### config.mk
export PLATFORM = asap7
export DESIGN_NAME = laser_search_ctrl_flat
export DESIGN_NICKNAME = d
export VERILOG_FILES = /design/src/rtl/laser_search_if.sv /design/src/rtl/laser_search_ctrl.sv /design/src/flat_wrapper.sv
export SDC_FILE = /design/constraint.sdc
export NUM_CORES = 1
export LEC_CHECK = 0
export BUFFER_PORTS_ARGS = -buffer_cell BUFx2_ASAP7_75t_R
export CORE_ASPECT_RATIO = 1.4
export CORE_UTILIZATION = 48
export CORNER = BC
export DETAILED_ROUTE_END_ITERATION = 12
export GPL_TIMING_DRIVEN = 0
export PLACE_DENSITY = 0.69
export SLEW_MARGIN = 25
export SYNTH_ARGS = -nofsm -noshare
export SYNTH_HDL_FRONTEND = slang
export SYNTH_SLANG_ARGS = --single-unit
### constraint.sdc
# times in ps, capacitances in fF
create_clock -name i_clk -period 460 [get_ports i_clk]
set_input_delay 69 -clock i_clk [delete_from_list [all_inputs] [get_ports i_clk]]
set_output_delay 69 -clock i_clk [all_outputs]
set_load 2 [all_outputs]
### src/rtl/laser_search_if.sv
// Controller-to-datapath bundle for the laser coverage search.
// cand_valid qualifies cand for one cycle; gain for it returns GAIN_LAT cycles later with no backpressure.
interface laser_search_if;
  logic       load_en;
  logic [5:0] pt_idx;
  logic       cand_valid;
  logic [7:0] cand;
  logic       excl_en;
  logic [7:0] excl;
  logic [5:0] gain;
  logic [3:0] c1x;
  logic [3:0] c1y;
  logic [3:0] c2x;
  logic [3:0] c2y;
  logic       done;

  modport master (
    output load_en, pt_idx, cand_valid, cand, excl_en, excl,
    output c1x, c1y, c2x, c2y, done,
    input  gain
  );

  modport slave (
    input  load_en, pt_idx, cand_valid, cand, excl_en, excl,
    input  c1x, c1y, c2x, c2y, done,
    output gain
  );
endinterface

### src/rtl/laser_search_ctrl.sv
// Sequencer: loads 40 points, then alternates C1/C2 best-gain scans over the 16x16 grid
// until a slot stops moving or the pass limit is hit, and publishes the centers.
module laser_search_ctrl #(
  parameter int GAIN_LAT = 1,
  parameter int MAX_PASS = 8
) (
  input  logic           i_clk,
  input  logic           i_rst_n,
  laser_search_if.master m_bus,
  output logic [2:0]     o_dbg_state
);
  typedef enum logic [2:0] {S_LOAD, S_SCAN, S_WAIT, S_EVAL, S_OUT} state_t;

  state_t              r_state, w_state_n;
  logic                r_run;
  logic [8:0]          r_cnt, w_cnt_n;
  logic                r_init, r_slot;
  logic [3:0]          r_pass;
  logic [7:0]          r_c1, r_c2, r_best_idx;
  logic [5:0]          r_best_gain;
  logic [15:0]         r_res;
  logic [GAIN_LAT-1:0] r_tag_v, r_tag_seed;
  logic [7:0]          r_tag_idx [GAIN_LAT];

  logic [7:0] w_cur, w_oth, w_cand;
  logic       w_load, w_scan, w_seed, w_scan_last, w_stop, w_take;

  assign w_load      = r_run && (r_state == S_LOAD);
  assign w_scan      = r_run && (r_state == S_SCAN);
  assign w_cur       = r_slot ? r_c2 : r_c1;
  assign w_oth       = r_slot ? r_c1 : r_c2;
  // Refinement scans spend count 0 on the baseline, so the grid index lags the count by one.
  assign w_seed      = !r_init && (r_cnt == 9'd0);
  assign w_cand      = r_init ? r_cnt[7:0] : (w_seed ? w_cur : r_cnt[7:0] - 8'd1);
  assign w_scan_last = r_init ? (r_cnt == 9'd255) : (r_cnt == 9'd256);
  assign w_stop      = !r_init && ((r_best_idx == w_cur) || (r_pass == 4'(MAX_PASS - 1)));
  assign w_take      = r_tag_v[GAIN_LAT-1] &&
                       (r_tag_seed[GAIN_LAT-1] || (m_bus.gain > r_best_gain));

  always_ff @(posedge i_clk) begin
    if (!i_rst_n) begin
      r_state <= S_LOAD;
      r_cnt   <= '0;
      r_run   <= 1'b0;
    end else begin
      r_run   <= 1'b1;
      r_state <= w_state_n;
      r_cnt   <= w_cnt_n;
    end
  end

  always_comb begin
    w_state_n = r_state;
    w_cnt_n   = r_cnt;
    if (r_run) begin
      case (r_state)
        S_LOAD: begin
          w_cnt_n = r_cnt + 9'd1;
          if (r_cnt == 9'd39) begin
            w_state_n = S_SCAN;
            w_cnt_n   = '0;
          end
        end
        S_SCAN: begin
          w_cnt_n = r_cnt + 9'd1;
          if (w_scan_last) begin
            w_state_n = S_WAIT;
            w_cnt_n   = '0;
          end
        end
        S_WAIT: begin
          w_cnt_n = r_cnt + 9'd1;
          if (r_cnt == 9'(GAIN_LAT - 1)) begin
            w_state_n = S_EVAL;
            w_cnt_n   = '0;
          end
        end
        S_EVAL: begin
          w_cnt_n   = '0;
          w_state_n = w_stop ? S_OUT : S_SCAN;
        end
        S_OUT: begin
          w_cnt_n   = '0;
          w_state_n = S_LOAD;
        end
        default: begin
          w_cnt_n   = '0;
          w_state_n = S_LOAD;
        end
      endcase
    end
  end

  always_ff @(posedge i_clk) begin
    if (!i_rst_n) begin
      r_init      <= 1'b1;
      r_slot      <= 1'b0;
      r_pass      <= '0;
      r_c1        <= '0;
      r_c2        <= '0;
      r_best_idx  <= '0;
      r_best_gain <= '0;
      r_res       <= '0;
      r_tag_v     <= '0;
      r_tag_seed  <= '0;
      for (int i = 0; i < GAIN_LAT; i++) r_tag_idx[i] <= '0;
    end else begin
      r_tag_v[0]    <= w_scan;
      r_tag_seed[0] <= w_scan && w_seed;
      r_tag_idx[0]  <= w_cand;
      for (int i = 1; i < GAIN_LAT; i++) begin
        r_tag_v[i]    <= r_tag_v[i-1];
        r_tag_seed[i] <= r_tag_seed[i-1];
        r_tag_idx[i]  <= r_tag_idx[i-1];
      end
      if (w_take) begin
        r_best_gain <= m_bus.gain;
        r_best_idx  <= r_tag_idx[GAIN_LAT-1];
      end
      if (r_run) begin
        case (r_state)
          S_LOAD: begin
            r_init      <= 1'b1;
            r_slot      <= 1'b0;
            r_pass      <= '0;
            r_c2        <= '0;
            r_best_gain <= '0;
            r_best_idx  <= '0;
          end
          S_EVAL: begin
            if (r_slot) r_c2 <= r_best_idx;
            else        r_c1 <= r_best_idx;
            r_best_gain <= '0;
            r_best_idx  <= '0;
            if (r_init) begin
              r_init <= 1'b0;
              r_slot <= 1'b1;
            end else if (w_stop) begin
              r_res <= r_slot ? {r_best_idx, r_c1} : {r_c2, r_best_idx};
            end else begin
              r_slot <= !r_slot;
              r_pass <= r_pass + 4'd1;
            end
          end
          default: ;
        endcase
      end
    end
  end

  assign m_bus.load_en    = w_load;
  assign m_bus.pt_idx     = w_load ? r_cnt[5:0] : 6'd0;
  assign m_bus.cand_valid = w_scan;
  assign m_bus.cand       = w_scan ? w_cand : 8'd0;
  assign m_bus.excl_en    = r_run && !r_init && ((r_state == S_SCAN) || (r_state == S_WAIT));
  assign m_bus.excl       = m_bus.excl_en ? w_oth : 8'd0;
  assign m_bus.done       = r_run && (r_state == S_OUT);
  assign m_bus.c1x        = r_res[3:0];
  assign m_bus.c1y        = r_res[7:4];
  assign m_bus.c2x        = r_res[11:8];
  assign m_bus.c2y        = r_res[15:12];
  assign o_dbg_state      = r_state;
endmodule
### src/flat_wrapper.sv
// flat-port wrapper written by rule: the top's interface ports become plain ports
module laser_search_ctrl_flat 
#(
  parameter int GAIN_LAT = 1,
  parameter int MAX_PASS = 8
)
  (i_clk, i_rst_n, o_dbg_state, m_bus_load_en, m_bus_pt_idx, m_bus_cand_valid, m_bus_cand, m_bus_excl_en, m_bus_excl, m_bus_c1x, m_bus_c1y, m_bus_c2x, m_bus_c2y, m_bus_done, m_bus_gain);
  laser_search_if m_bus_i ();
  input  logic i_clk;
  input  logic i_rst_n;
  output logic [2:0] o_dbg_state;
  output wire logic [$bits(m_bus_i.load_en)-1:0] m_bus_load_en;
  output wire logic [$bits(m_bus_i.pt_idx)-1:0] m_bus_pt_idx;
  output wire logic [$bits(m_bus_i.cand_valid)-1:0] m_bus_cand_valid;
  output wire logic [$bits(m_bus_i.cand)-1:0] m_bus_cand;
  output wire logic [$bits(m_bus_i.excl_en)-1:0] m_bus_excl_en;
  output wire logic [$bits(m_bus_i.excl)-1:0] m_bus_excl;
  output wire logic [$bits(m_bus_i.c1x)-1:0] m_bus_c1x;
  output wire logic [$bits(m_bus_i.c1y)-1:0] m_bus_c1y;
  output wire logic [$bits(m_bus_i.c2x)-1:0] m_bus_c2x;
  output wire logic [$bits(m_bus_i.c2y)-1:0] m_bus_c2y;
  output wire logic [$bits(m_bus_i.done)-1:0] m_bus_done;
  input wire logic [$bits(m_bus_i.gain)-1:0] m_bus_gain;
  assign m_bus_load_en = m_bus_i.load_en;
  assign m_bus_pt_idx = m_bus_i.pt_idx;
  assign m_bus_cand_valid = m_bus_i.cand_valid;
  assign m_bus_cand = m_bus_i.cand;
  assign m_bus_excl_en = m_bus_i.excl_en;
  assign m_bus_excl = m_bus_i.excl;
  assign m_bus_c1x = m_bus_i.c1x;
  assign m_bus_c1y = m_bus_i.c1y;
  assign m_bus_c2x = m_bus_i.c2x;
  assign m_bus_c2y = m_bus_i.c2y;
  assign m_bus_done = m_bus_i.done;
  assign m_bus_i.gain = m_bus_gain;
  laser_search_ctrl #(.GAIN_LAT(GAIN_LAT), .MAX_PASS(MAX_PASS)) u_core (.i_clk(i_clk), .i_rst_n(i_rst_n), .m_bus(m_bus_i), .o_dbg_state(o_dbg_state));
endmodule
### Word-level counts from Yosys, hierarchy flattened

Memory sizes are Yosys's and may differ from the RTL's.
Cells that the tools add are included.

* add/sub/neg operators: 3
* order comparisons: 1
* eq/ne operators: 16
* muxes and demuxes: 37
* bitwise gates (word level): 2
* reduce and logical (&&, ||, !) cells: 26

Operators by type and width (count)
* two-way mux 8 bit: 11
* two-way mux 9 bit: 3
* case mux 9 bit (3 select lines): 1
* two-way mux 6 bit: 4
* two-way mux 16 bit: 1
* case mux 8 bit (2 select lines): 1
* two-way mux 3 bit: 4
* case mux 3 bit (4 select lines): 1
* AND reduction 4 bit: 3
* adder 9 x 1 -> 9 bit, second input constant: 1
* equality test 9 x 6 -> 1 bit, second input constant: 1
* equality test 9 x 8 -> 1 bit, second input constant: 1
* equality test 9 bit, second input constant: 1
* logical AND 1 bit: 9
* logical NOT 9 bit: 1
* AND reduction 3 bit: 3
* equality test 8 bit: 1
* two-way mux 4 bit: 2
* case mux 4 bit (2 select lines): 1
* OR reduction 8 bit: 1
* subtractor 8 x 1 -> 8 bit, second input constant: 1
* equality test 3 x 2 -> 1 bit, second input constant: 2
* greater-than comparator 6 bit: 1
* two-way mux 1 bit: 6
* 15 further kinds: 24

* register bits: 67
* RAM bits: 8
* input port bits: 8
* output and inout port bits: 45
* word-level logic and storage cells: 99
* memories: 1

Memory list
* u_core.r_tag_idx: words 1, width 8, rd ports 1, clocked after Yosys merged registers in 0, wr ports 1, RTL line laser_search_ctrl.sv:23 `logic [7:0] r_tag_idx [GAIN_LAT];`

### Depth between registers and ports, before layout

Gate-level depths: netlist of the first run.

* word-level depth: 7
* depth in mapped cells: 9
* mapped depth without buffers: 7

### Least setup slack after synthesis of the first run

OpenSTA, ideal clock, no wires.

* path kind: input -> register
* start point: input m_bus_gain[0]
* end point: register u_core.r_best_gain[0]
* arrival: 233.9 ps
* data required time: 449.9 ps
* path slack: 216.0 ps
* stages: 8
* buffers on the path: 1
* cells stage by stage: OA211x2 > AO21x1 > OA21x2 > OA21x2 > OAI21x1 > BUFx2 > NAND2x1 > OA211x2

* longest elaborated chain between the ends: 6

RTL lines
* from (decl): RTL line flat_wrapper.sv:23 `input wire logic [$bits(m_bus_i.gain)-1:0] m_bus_gain;`
* greater-than comparator 6 bit: RTL line laser_search_ctrl.sv:38 `(r_tag_seed[GAIN_LAT-1] || (m_bus.gain > r_best_gain));`
* logical OR 1 bit: RTL line laser_search_ctrl.sv:38
* logical AND 1 bit: RTL line laser_search_ctrl.sv:37 `assign w_take = r_tag_v[GAIN_LAT-1] &&`
* two-way mux 6 bit *: RTL line laser_search_ctrl.sv:116 `if (w_take) begin`
* two-way mux 6 bit: RTL line laser_search_ctrl.sv:121 `case (r_state)`
* two-way mux 6 bit *: RTL line laser_search_ctrl.sv:120 `if (r_run) begin`
* to (signal assigned): RTL line laser_search_ctrl.sv:117 `r_best_gain <= m_bus.gain;`
* to (decl): RTL line laser_search_ctrl.sv:20 `logic [5:0] r_best_gain;`

Every way passes the cells marked *; elsewhere a longest branch is shown, timed or not.
A chain may end at the register's enable or synchronous reset.

### Final worst setup path of the first run

* start point: register u_core.r_init
* end point: output m_bus_cand[5]

* longest elaborated chain between the ends: 5

RTL lines
* from (decl): RTL line laser_search_ctrl.sv:17 `logic r_init, r_slot;`
* from (signal assigned): RTL line laser_search_ctrl.sv:96 `r_init <= 1'b1;`
* from (signal assigned): RTL line laser_search_ctrl.sv:123 `r_init <= 1'b1;`
* from (signal assigned): RTL line laser_search_ctrl.sv:136 `r_init <= 1'b0;`
* logical NOT 1 bit: RTL line laser_search_ctrl.sv:33 `assign w_seed = !r_init && (r_cnt == 9'd0);`
* logical AND 1 bit: RTL line laser_search_ctrl.sv:33
* two-way mux 8 bit: RTL line laser_search_ctrl.sv:34 `assign w_cand = r_init ? r_cnt[7:0] : (w_seed ? w_cur : r_cnt[7:0] - 8'd1);`
* two-way mux 8 bit *: RTL line laser_search_ctrl.sv:34
* two-way mux 8 bit *: RTL line laser_search_ctrl.sv:154 `assign m_bus.cand = w_scan ? w_cand : 8'd0;`
* to (decl): RTL line flat_wrapper.sv:15 `output wire logic [$bits(m_bus_i.cand)-1:0] m_bus_cand;`

Marks and branches as above.

==> metrics.yaml, run 1 <==
status: "finished, final reports clean"
regArea_um2: 21.9
grt_pass1_wl_um: 1990
totalWireLength_um: 1280
n_antenna_cell: 0
worst_slew_pin_slew_ps: 82.0
critPathLaunchType: "register"
synth.yosys.seq_area_share_pct: 36.7
fp.dieW_um: 11.4
final-setup-viol-count: 0
ff2ff_path_depth: 8
slowest_stage: "DFFHQNx1"
insertion_delay_ps: 48
boundaryPins: 53
end_kind: "output pin"
cp-endpoint: "m_bus_cand[5]"
wl_m4_um: 88
max_slew_margin_pct: 74.4
arrival_ps: 244
place_hpwl_um: 967
cts_sinks: 75
area_growth_syn_to_layout_pct: 14.4
fmax_mhz: 3190
drt_iter0_markers: 161
finalHoldViolCount: 0
vias: 4499
finalMaxSlewViolations: 0
cts_tree: "done"
fin_ws_ps: 147
dr.pass1.iters: 4
grt_pass1_vias: 4132
fillerInstances: 687
grt_max_degree: 13
post-route-period-util_pct: 68.2
drc: 0
final_core_util_pct: 56.3
synth_ff_type: "DFFHQNx1"
r2r-start: "u_core.r_slot"
min_from: "i_rst_n"
peakVddDrop_mv: 3.08
p_leak_nw: 47.4
wl_per_cell_um: 1.98
ctsLongestPathBuffers: 2
multi_input_comb_area_um2: 32.3
fin_cells: 647
track_usage_pct: 8.94
startpoint: "u_core.r_init"
worst_path_most_repeated_cell: "AND3x1"
hold_depth: 1
ctsHoldBuffers: 0
max_cap_viol_count: 0
rows: 48
routabilityCongestion: 0.576
fin_nets: 554
p_per_area_nw_per_um2: 7090
finClkSkew_ps: 3.04
finalCriticalPeriod_ps: 313
cts_setup_buffers: 0
wl_m3_um: 692
io_buffers: 52
via_per_inst: 6.95
die_y_um: 15.2
numCtsBuffers: 9
synth_cell_types: 34
async_flop_share_pct: 0
syn_inst: 483
required_ps: 391
syn_avg_cell_area_um2: 0.123
wl_m2_um: 461
rsz0062_at_grt: "no"
die_area_um2: 173
place_ws_ps: 192
r2r_slack_ps: 194
initial_core_util_pct: 49.2
syn-cell-area_um2: 59.6
hp-class: "in -> reg"
tns_ps: 0
clkTransAtPathRegs_ps: 18
slowest_delay_ps: 41
overflow: 0
r2r_end: "u_core.r_res[10]"
critical_path.cell_chain: "BUFx2 > AND3x1 > AND3x1 > AND2x2 > XNOR2x2 > AND3x1 > BUFx2"
core_area_um2: 121
h-tree-depth: 3
yosysWarnings: 1
worstSetupPathType: "reg -> out"
ant_nets: 0
synth-seq-cells: 75
cts_root_buf: "BUFx4"
drive_above_1_share_pct: 43.2
post-place-cells: 631
synth_fp_nets: 491
crit_fanout: 10
cts-resized-gates: 0
==> cell type report <==
cell class	count	area share [%]
inverter	58	3.74
sequential	75	32.1
tap	96	4.11
buffer	36	4.23
clock buffer	14	2.65
multi-input combinational	314	47.4
timing repair buffer	52	5.56
clock inverter	2	0.257
==> worst max-delay path, delay by kind of cell, from the launching register on <==
family / cells / cell delay [ps]
AND/OR/NAND/NOR: 4 / 93
buffers and inverters: 2 / 41
flip-flops: 1 / 41
XOR/XNOR: 1 / 21
==> power by group <==
part	internal, mW	leakage, nW	switching (mW)	total [mW]
clock network	0.101	1.63	0.0902	0.191
logic	0.0189	33.5	0.0266	0.0455
registers	0.246	12.3	0.000655	0.247
total	0.366	47.4	0.117	0.484
==> cell usage after synthesis, types with 4 or more instances <==
cell	instances	area, um2
AND2x2	42	3.67
AND3x1	24	2.10
AND4x1	7	0.714
AO21x1	36	3.15
AO21x2	4	0.408
AOI21x1	6	0.700
BUFx2	26	1.90
BUFx3	8	0.700
DFFHQNx1	75	21.9
INVx1	57	2.49
NAND2x1	48	4.20
NOR2x1	14	1.22
OA211x2	66	7.70
OAI21x1	8	0.933
OAI22x1	9	1.31
OR2x2	4	0.350
OR3x1	11	0.962
XNOR2x1	4	0.700
XNOR2x2	7	1.12
==> state kept, by name, summed over array words and instances, names as in the netlist <==
| signal | flops |
|---|---|
| u_core.r_slot | 1 |
| u_core.o_dbg_state | 3 |
| u_core.r_cnt | 9 |
| u_core.r_pass | 4 |
| u_core.r_tag_v | 1 |
| u_core.r_tag_seed | 1 |
| u_core.r_best_gain | 6 |
| u_core.r_best_idx | 8 |
| u_core.r_c2 | 8 |
| u_core.r_init | 1 |
| u_core.r_run | 1 |
| u_core.r_res | 16 |
| u_core.r_tag_idx | 8 |
| u_core.r_c1 | 8 |
==> routing by layer <==
metal	track usage, %	up-vias	share of wire (%)
M6	0	0	0
M3	19.9	232	54
M4	2.20	40	6.9
M5	2.75	0	3.0
M1	-	1776	-
M7	0	-	0
M2	18.2	2451	36
==> worst min path at each step <==
stage                                end
global placement        u_core.r_pass[2]
CTS                         u_core.r_run
finish                      u_core.r_run
global route                u_core.r_run
floorplan               u_core.r_pass[2]
detailed placement  u_core.r_best_idx[3]
==> kinds of logic after synthesis <==
logic type | share of synthesized area (%)
DFF | 36.7
buffers and inverters | 9.12
and+or+nand+nor | 24.2
xor gates and xnor gates | 3.86
AOI/OAI and AO/OA | 26.2
==> per-stage QoR <==
| step | total power, mW | cell area, um2 | hold WS (ps) |
|---|---|---|---|
| detailed placement | 0.301 | 66.2 | 49.0 |
| CTS | 0.485 | 68.2 | 18.7 |
| global placement | 0.301 | 66.2 | 48.2 |
| global route | 0.494 | 68.2 | 17.6 |
| finish | 0.484 | 68.2 | 20.2 |
| floorplan | 0.293 | 59.6 | 46.8 |
==> cell usage in the layout (no fill, tap or decap), types with 2 or more instances in the layout <==
cell type / Yosys / routed
BUFx2: 26 / 81
DFFHQNx1: 75 / 75
OA211x2: 66 / 66
INVx1: 57 / 57
NAND2x1: 48 / 48
AND2x2: 42 / 42
AO21x1: 36 / 36
AND3x1: 24 / 24
NOR2x1: 14 / 14
OR3x1: 11 / 11
OAI22x1: 9 / 9
BUFx4: 0 / 9
BUFx3: 8 / 8
OAI21x1: 8 / 8
AND4x1: 7 / 7
XNOR2x2: 7 / 7
AOI21x1: 6 / 6
AO21x2: 4 / 4
XNOR2x1: 4 / 4
OR2x2: 4 / 4
OR4x1: 3 / 3
XOR2x2: 3 / 3
OA21x2: 3 / 3
OR5x1: 3 / 3
AO32x1: 3 / 3
BUFx6f: 2 / 2
AO221x1: 2 / 2
No activity file was read; power rests on OpenSTA's default activity.
==> inputs of run 2 (changes only) <==
==> constraint.sdc (replaced) <==
# times in ps, capacitances in fF
create_clock -name i_clk -period 310 [get_ports i_clk]
set_input_delay 46.5 -clock i_clk [delete_from_list [all_inputs] [get_ports i_clk]]
set_output_delay 46.5 -clock i_clk [all_outputs]
set_load 2 [all_outputs]
==> metrics.yaml, run 2 (synthesis gave the netlist of run 1 again) <==
cts_root_buf: "BUFx4"
cts-resized-gates: 0
combPwrFrac_pct: 9.4
slowest_stage: "DFFHQNx1"
path_delay_family: "simple AND/OR/NAND/NOR gates"
routabilityCongestion: 0.576
rsz0062_at_grt: "no"
fin_cells: 648
initial_core_util_pct: 49.2
finalMaxSlewViolations: 0
worst_slew_pin_slew_ps: 83.2
r2r_slack_ps: 45
fillerInstances: 686
post-place-cells: 631
hold_depth: 2
mostFrequentLayoutCell: "BUFx2"
core_area_um2: 121
totalWireLength_um: 1290
grt_pass1_vias: 4136
clkPwrFrac_pct: 39.6
tns_ps: 0
overflow: 0
fin_hold_ws_ps: 9.67
n_antenna_cell: 0
rows: 48
drive_above_1_share_pct: 43.3
max_cap_viol_count: 0
p_per_area_nw_per_um2: 10500
largest_reg_flops: 16
intPower_uw: 544
status: "finished, final reports clean"
die_y_um: 15.2
vias: 4523
placed_area_um2: 66.2
ant_nets: 0
cp_num_buf_inv: 2
critical_path.cell_chain: "BUFx3 > AND4x1 > AND3x1 > AND3x1 > NAND2x1 > OA21x2 > AND2x2 > BUFx2"
finClkSkew_ps: 3.06
area_growth_syn_to_layout_pct: 14.5
h-tree-depth: 3
grt_pass1_wl_um: 1990
wl_per_cell_um: 1.98
place_hpwl_um: 967
cts_sinks: 75
ff2ff_path_depth: 8
switching_share_pct: 24.3
slowest_delay_ps: 38
track_usage_pct: 8.95
switchingPower_uw: 175
fmax_mhz: 3430
drc: 0
cts_tree: "done"
cp.depth: 8
end_kind: "output pin"
fp.dieW_um: 11.4
die_area_um2: 173
finalCriticalPeriod_ps: 291
worstSetupPathType: "reg -> out"
finalHoldViolCount: 0
critPathLaunchType: "register"
crit_fanout: 9
hp-class: "in -> reg"
layout_common_cells: "82 x BUFx2, 75 x DFFHQNx1, 66 x OA211x2, 57 x INVx1, 48 x NAND2x1"
ctsLongestPathBuffers: 2
drt_iter0_markers: 168
final-setup-viol-count: 0
fin_area_um2: 68.3
arrival_ps: 245
largestRegisters: "u_core.r_res: 16 flops, u_core.r_cnt: 9 flops"
io_buffers: 52
insertion_delay_ps: 48
boundaryPins: 53
dr.pass1.iters: 4
worst_path_most_repeated_cell: "AND3x1"
p_leak_nw: 47.5
post-route-period-util_pct: 93.9
clkTransAtPathRegs_ps: 18
fin_nets: 555
via_per_inst: 6.98
seq_power_share_pct: 51.0
peakVddDrop_mv: 4.56
regMostFlops: "u_core.r_res"
grt_max_degree: 13
max_slew_margin_pct: 74.0
required_ps: 264
numCtsBuffers: 9
==> run 2: final timing paths <==
check	startpoint	to
worst max-delay path	u_core.r_cnt[3]	m_bus_cand[3]
worst min register to register	u_core.r_tag_idx[0][5]	u_core.r_best_idx[5]
worst max register to register	u_core.r_slot	u_core.r_res[10]
worst min-delay path	i_rst_n	u_core.r_run
==> run 2: layout make-up <==
class | instances | area [um2] | share of cell area [%]
multi-input cells | 314 | 32.3 | 47.3
plain buffers | 36 | 2.89 | 4.23
flip-flops and latches | 75 | 21.9 | 32.0
inverters | 58 | 2.55 | 3.74
repair buffers | 53 | 3.86 | 5.66
clock buffers | 14 | 1.81 | 2.65
well taps | 96 | 2.80 | 4.10
clock inverters | 2 | 0.175 | 0.256
==> run 2: what timing repair did <==
item | CTS | global route
hold buffers | 1 | 0
hold endpoints to repair | 1 | 0
setup buffers | 0 | 0
==> run 2: power by group through the flow <==
| stage | Clock [mW] | Sequential (mW) | Combinational (mW) |
|---|---|---|---|
| after floorplan | 0 | 0.380 | 0.0551 |
| after global placement | 0 | 0.380 | 0.0667 |
| after detailed placement | 0 | 0.380 | 0.0669 |
| after CTS | 0.287 | 0.366 | 0.0674 |
| after global routing | 0.297 | 0.366 | 0.0701 |
| final | 0.284 | 0.366 | 0.0678 |
==> run 2: per-stage QoR <==
| stage | power (mW) | setup WS, ps | utilization, % |
|---|---|---|---|
| floorplan | 0.435 | 72.8 | - |
| global placement | 0.447 | 43.1 | 54.7 |
| detailed placement | 0.447 | 42.8 | 54.7 |
| CTS | 0.720 | 17.1 | 56.4 |
| global route | 0.733 | 11.1 | 56.4 |
| finish | 0.718 | 18.8 | 56.4 |
==> run 2: per-layer routing <==
| metal | share of wire, % | vias up | routed length, um | track usage [%] |
|---|---|---|---|---|
| M3 | 54 | 237 | 693 | 19.9 |
| M6 | 0 | 0 | 0 | 0 |
| M2 | 36 | 2466 | 465 | 18.2 |
| M7 | 0 | - | 0 | 0 |
| M1 | - | 1778 | - | - |
| M4 | 6.7 | 42 | 86 | 2.18 |
| M5 | 3.0 | 0 | 39 | 2.75 |
==> inputs of run 3 (changes only) <==
--- a/config.mk
+++ b/config.mk
@@ -9,9 +9,10 @@
 export CORE_ASPECT_RATIO = 1.4
 export CORE_UTILIZATION = 48
 export CORNER = BC
+export CTS_BUF_LIST = BUFx16f_ASAP7_75t_R
 export DETAILED_ROUTE_END_ITERATION = 12
 export GPL_TIMING_DRIVEN = 0
-export PLACE_DENSITY = 0.69
+export PLACE_DENSITY = 0.7
 export SLEW_MARGIN = 25
 export SYNTH_ARGS = -nofsm -noshare
 export SYNTH_HDL_FRONTEND = slang
==> metrics.yaml, run 3 (synthesis gave the netlist of run 1 again) <==
multi_input_comb_area_um2: 32.3
seq_power_share_pct: 39.4
combPwrFrac_pct: 7.1
r2r_slack_ps: 45
track_usage_pct: 9.26
critical_path.cell_chain: "BUFx3 > AND4x1 > AND3x1 > AND3x1 > NAND2x1 > OA21x2 > AND2x2 > BUFx2"
finalPower_uw: 942
vias: 4483
dr.pass1.iters: 4
status: "finished, final reports clean"
drc: 0
switchingPower_uw: 215
placed_area_um2: 66.2
fin_nets: 554
initial_core_util_pct: 49.2
switching_share_pct: 22.8
regArea_um2: 21.9
grt_max_degree: 14
cp_num_buf_inv: 2
hold_depth: 1
slowest_stage: "DFFHQNx1"
fillerInstances: 634
cts_setup_buffers: 0
intPower_uw: 727
max_slew_margin_pct: 74.3
die_area_um2: 173
clkTransAtPathRegs_ps: 9
mostFrequentLayoutCell: "BUFx2"
fmax_mhz: 3590
finClkSkew_ps: 3.25
worstSetupPathType: "reg -> out"
worst_path_most_repeated_cell: "AND3x1"
path_delay_family: "simple AND/OR/NAND/NOR gates"
numCtsBuffers: 9
ctsHoldBuffers: 0
p_leak_nw: 49.6
largest_reg_flops: 16
min_from: "i_rst_n"
cts-resized-gates: 0
required_ps: 264
slowest_delay_ps: 35
place_hpwl_um: 974
clkPwrFrac_pct: 53.5
crit_fanout: 9
grt_pass1_wl_um: 2070
cts_tree: "done"
grt_pass1_vias: 4330
final-setup-viol-count: 0
fp.dieW_um: 11.4
totalWireLength_um: 1310
finalMaxSlewViolations: 0
rows: 48
critPathLaunchType: "register"
fin_area_um2: 70.1
cts_sinks: 75
min_to: "u_core.r_run"
cts_root_buf: "BUFx16f"
r2r-start: "u_core.r_slot"
tns_ps: 0
wl_per_cell_um: 2.02
io_buffers: 52
via_per_inst: 6.93
max_cap_viol_count: 0
n_antenna_cell: 0
h-tree-depth: 3
overflow: 0
hp-class: "in -> reg"
layout_common_cells: "78 x BUFx2, 75 x DFFHQNx1, 66 x OA211x2, 58 x INVx1, 48 x NAND2x1"
arrival_ps: 232
r2r_end: "u_core.r_res[12]"
routabilityCongestion: 0.570
regMostFlops: "u_core.r_res"
post-route-period-util_pct: 89.8
rsz0062_at_grt: "no"
insertion_delay_ps: 37
die_y_um: 15.2
core_area_um2: 121
ctsLongestPathBuffers: 2
ff2ff_path_depth: 8
end_kind: "output pin"
worst_slew_pin_slew_ps: 82.2
largestRegisters: "u_core.r_res: 16 flops, u_core.r_cnt: 9 flops"
area_growth_syn_to_layout_pct: 17.6
p_per_area_nw_per_um2: 13400
ant_nets: 0
drt_iter0_markers: 119
fin_hold_ws_ps: 10.6
finalCriticalPeriod_ps: 279
boundaryPins: 53
drive_above_1_share_pct: 43.0
peakVddDrop_mv: 4.70
finalHoldViolCount: 0
run 3: layer usage:
| layer | global-route usage (%) | wire length (um) |
|---|---|---|
| M2 | 18.5 | 457 |
| M3 | 20.8 | 718 |
| M4 | 2.56 | 90 |
| M5 | 2.61 | 39 |
| M6 | 0 | 0 |
| M7 | 0 | 0 |
run 3: stage by stage:
step           worst slack [ps]  utilization, %  std cells
5_1_grt                    23.9            57.9        647
3_3_place_gp               43.5            54.7        631
6_report                   31.5            57.9        647
3_5_place_dp               45.0            54.7        631
2_1_floorplan              72.8               -        483
4_1_cts                    30.2            57.9        647
run 3: area by class of cell:
cell class / instances / share of cell area, %
multi-input combinational: 314 / 46.1
sequential: 75 / 31.2
timing repair buffer: 52 / 5.41
clock buffer: 11 / 5.03
buffer: 36 / 4.12
tap: 96 / 3.99
inverter: 58 / 3.64
clock inverter: 5 / 0.541
run 3: worst max path at each step:
stage,from,endpoint,slack [ps],cells after the start
2_1_floorplan,u_core.r_slot,u_core.r_res[10],73,8
3_3_place_gp,u_core.r_slot,u_core.r_res[5],44,8
3_5_place_dp,u_core.r_slot,u_core.r_res[13],45,8
4_1_cts,u_core.r_init,m_bus_cand[5],30,7
5_1_grt,u_core.r_cnt[4],m_bus_cand[3],24,8
6_report,u_core.r_cnt[3],m_bus_cand[3],31,8
run 3: power by group through the flow:
stage               combinational [mW]  sequential, mW  clock [mW]
finish                          0.0672           0.371       0.504
detailed placement              0.0668           0.380           0
global route                    0.0697           0.370       0.517
floorplan                       0.0551           0.380           0
CTS                             0.0670           0.371       0.506
global placement                0.0666           0.380           0
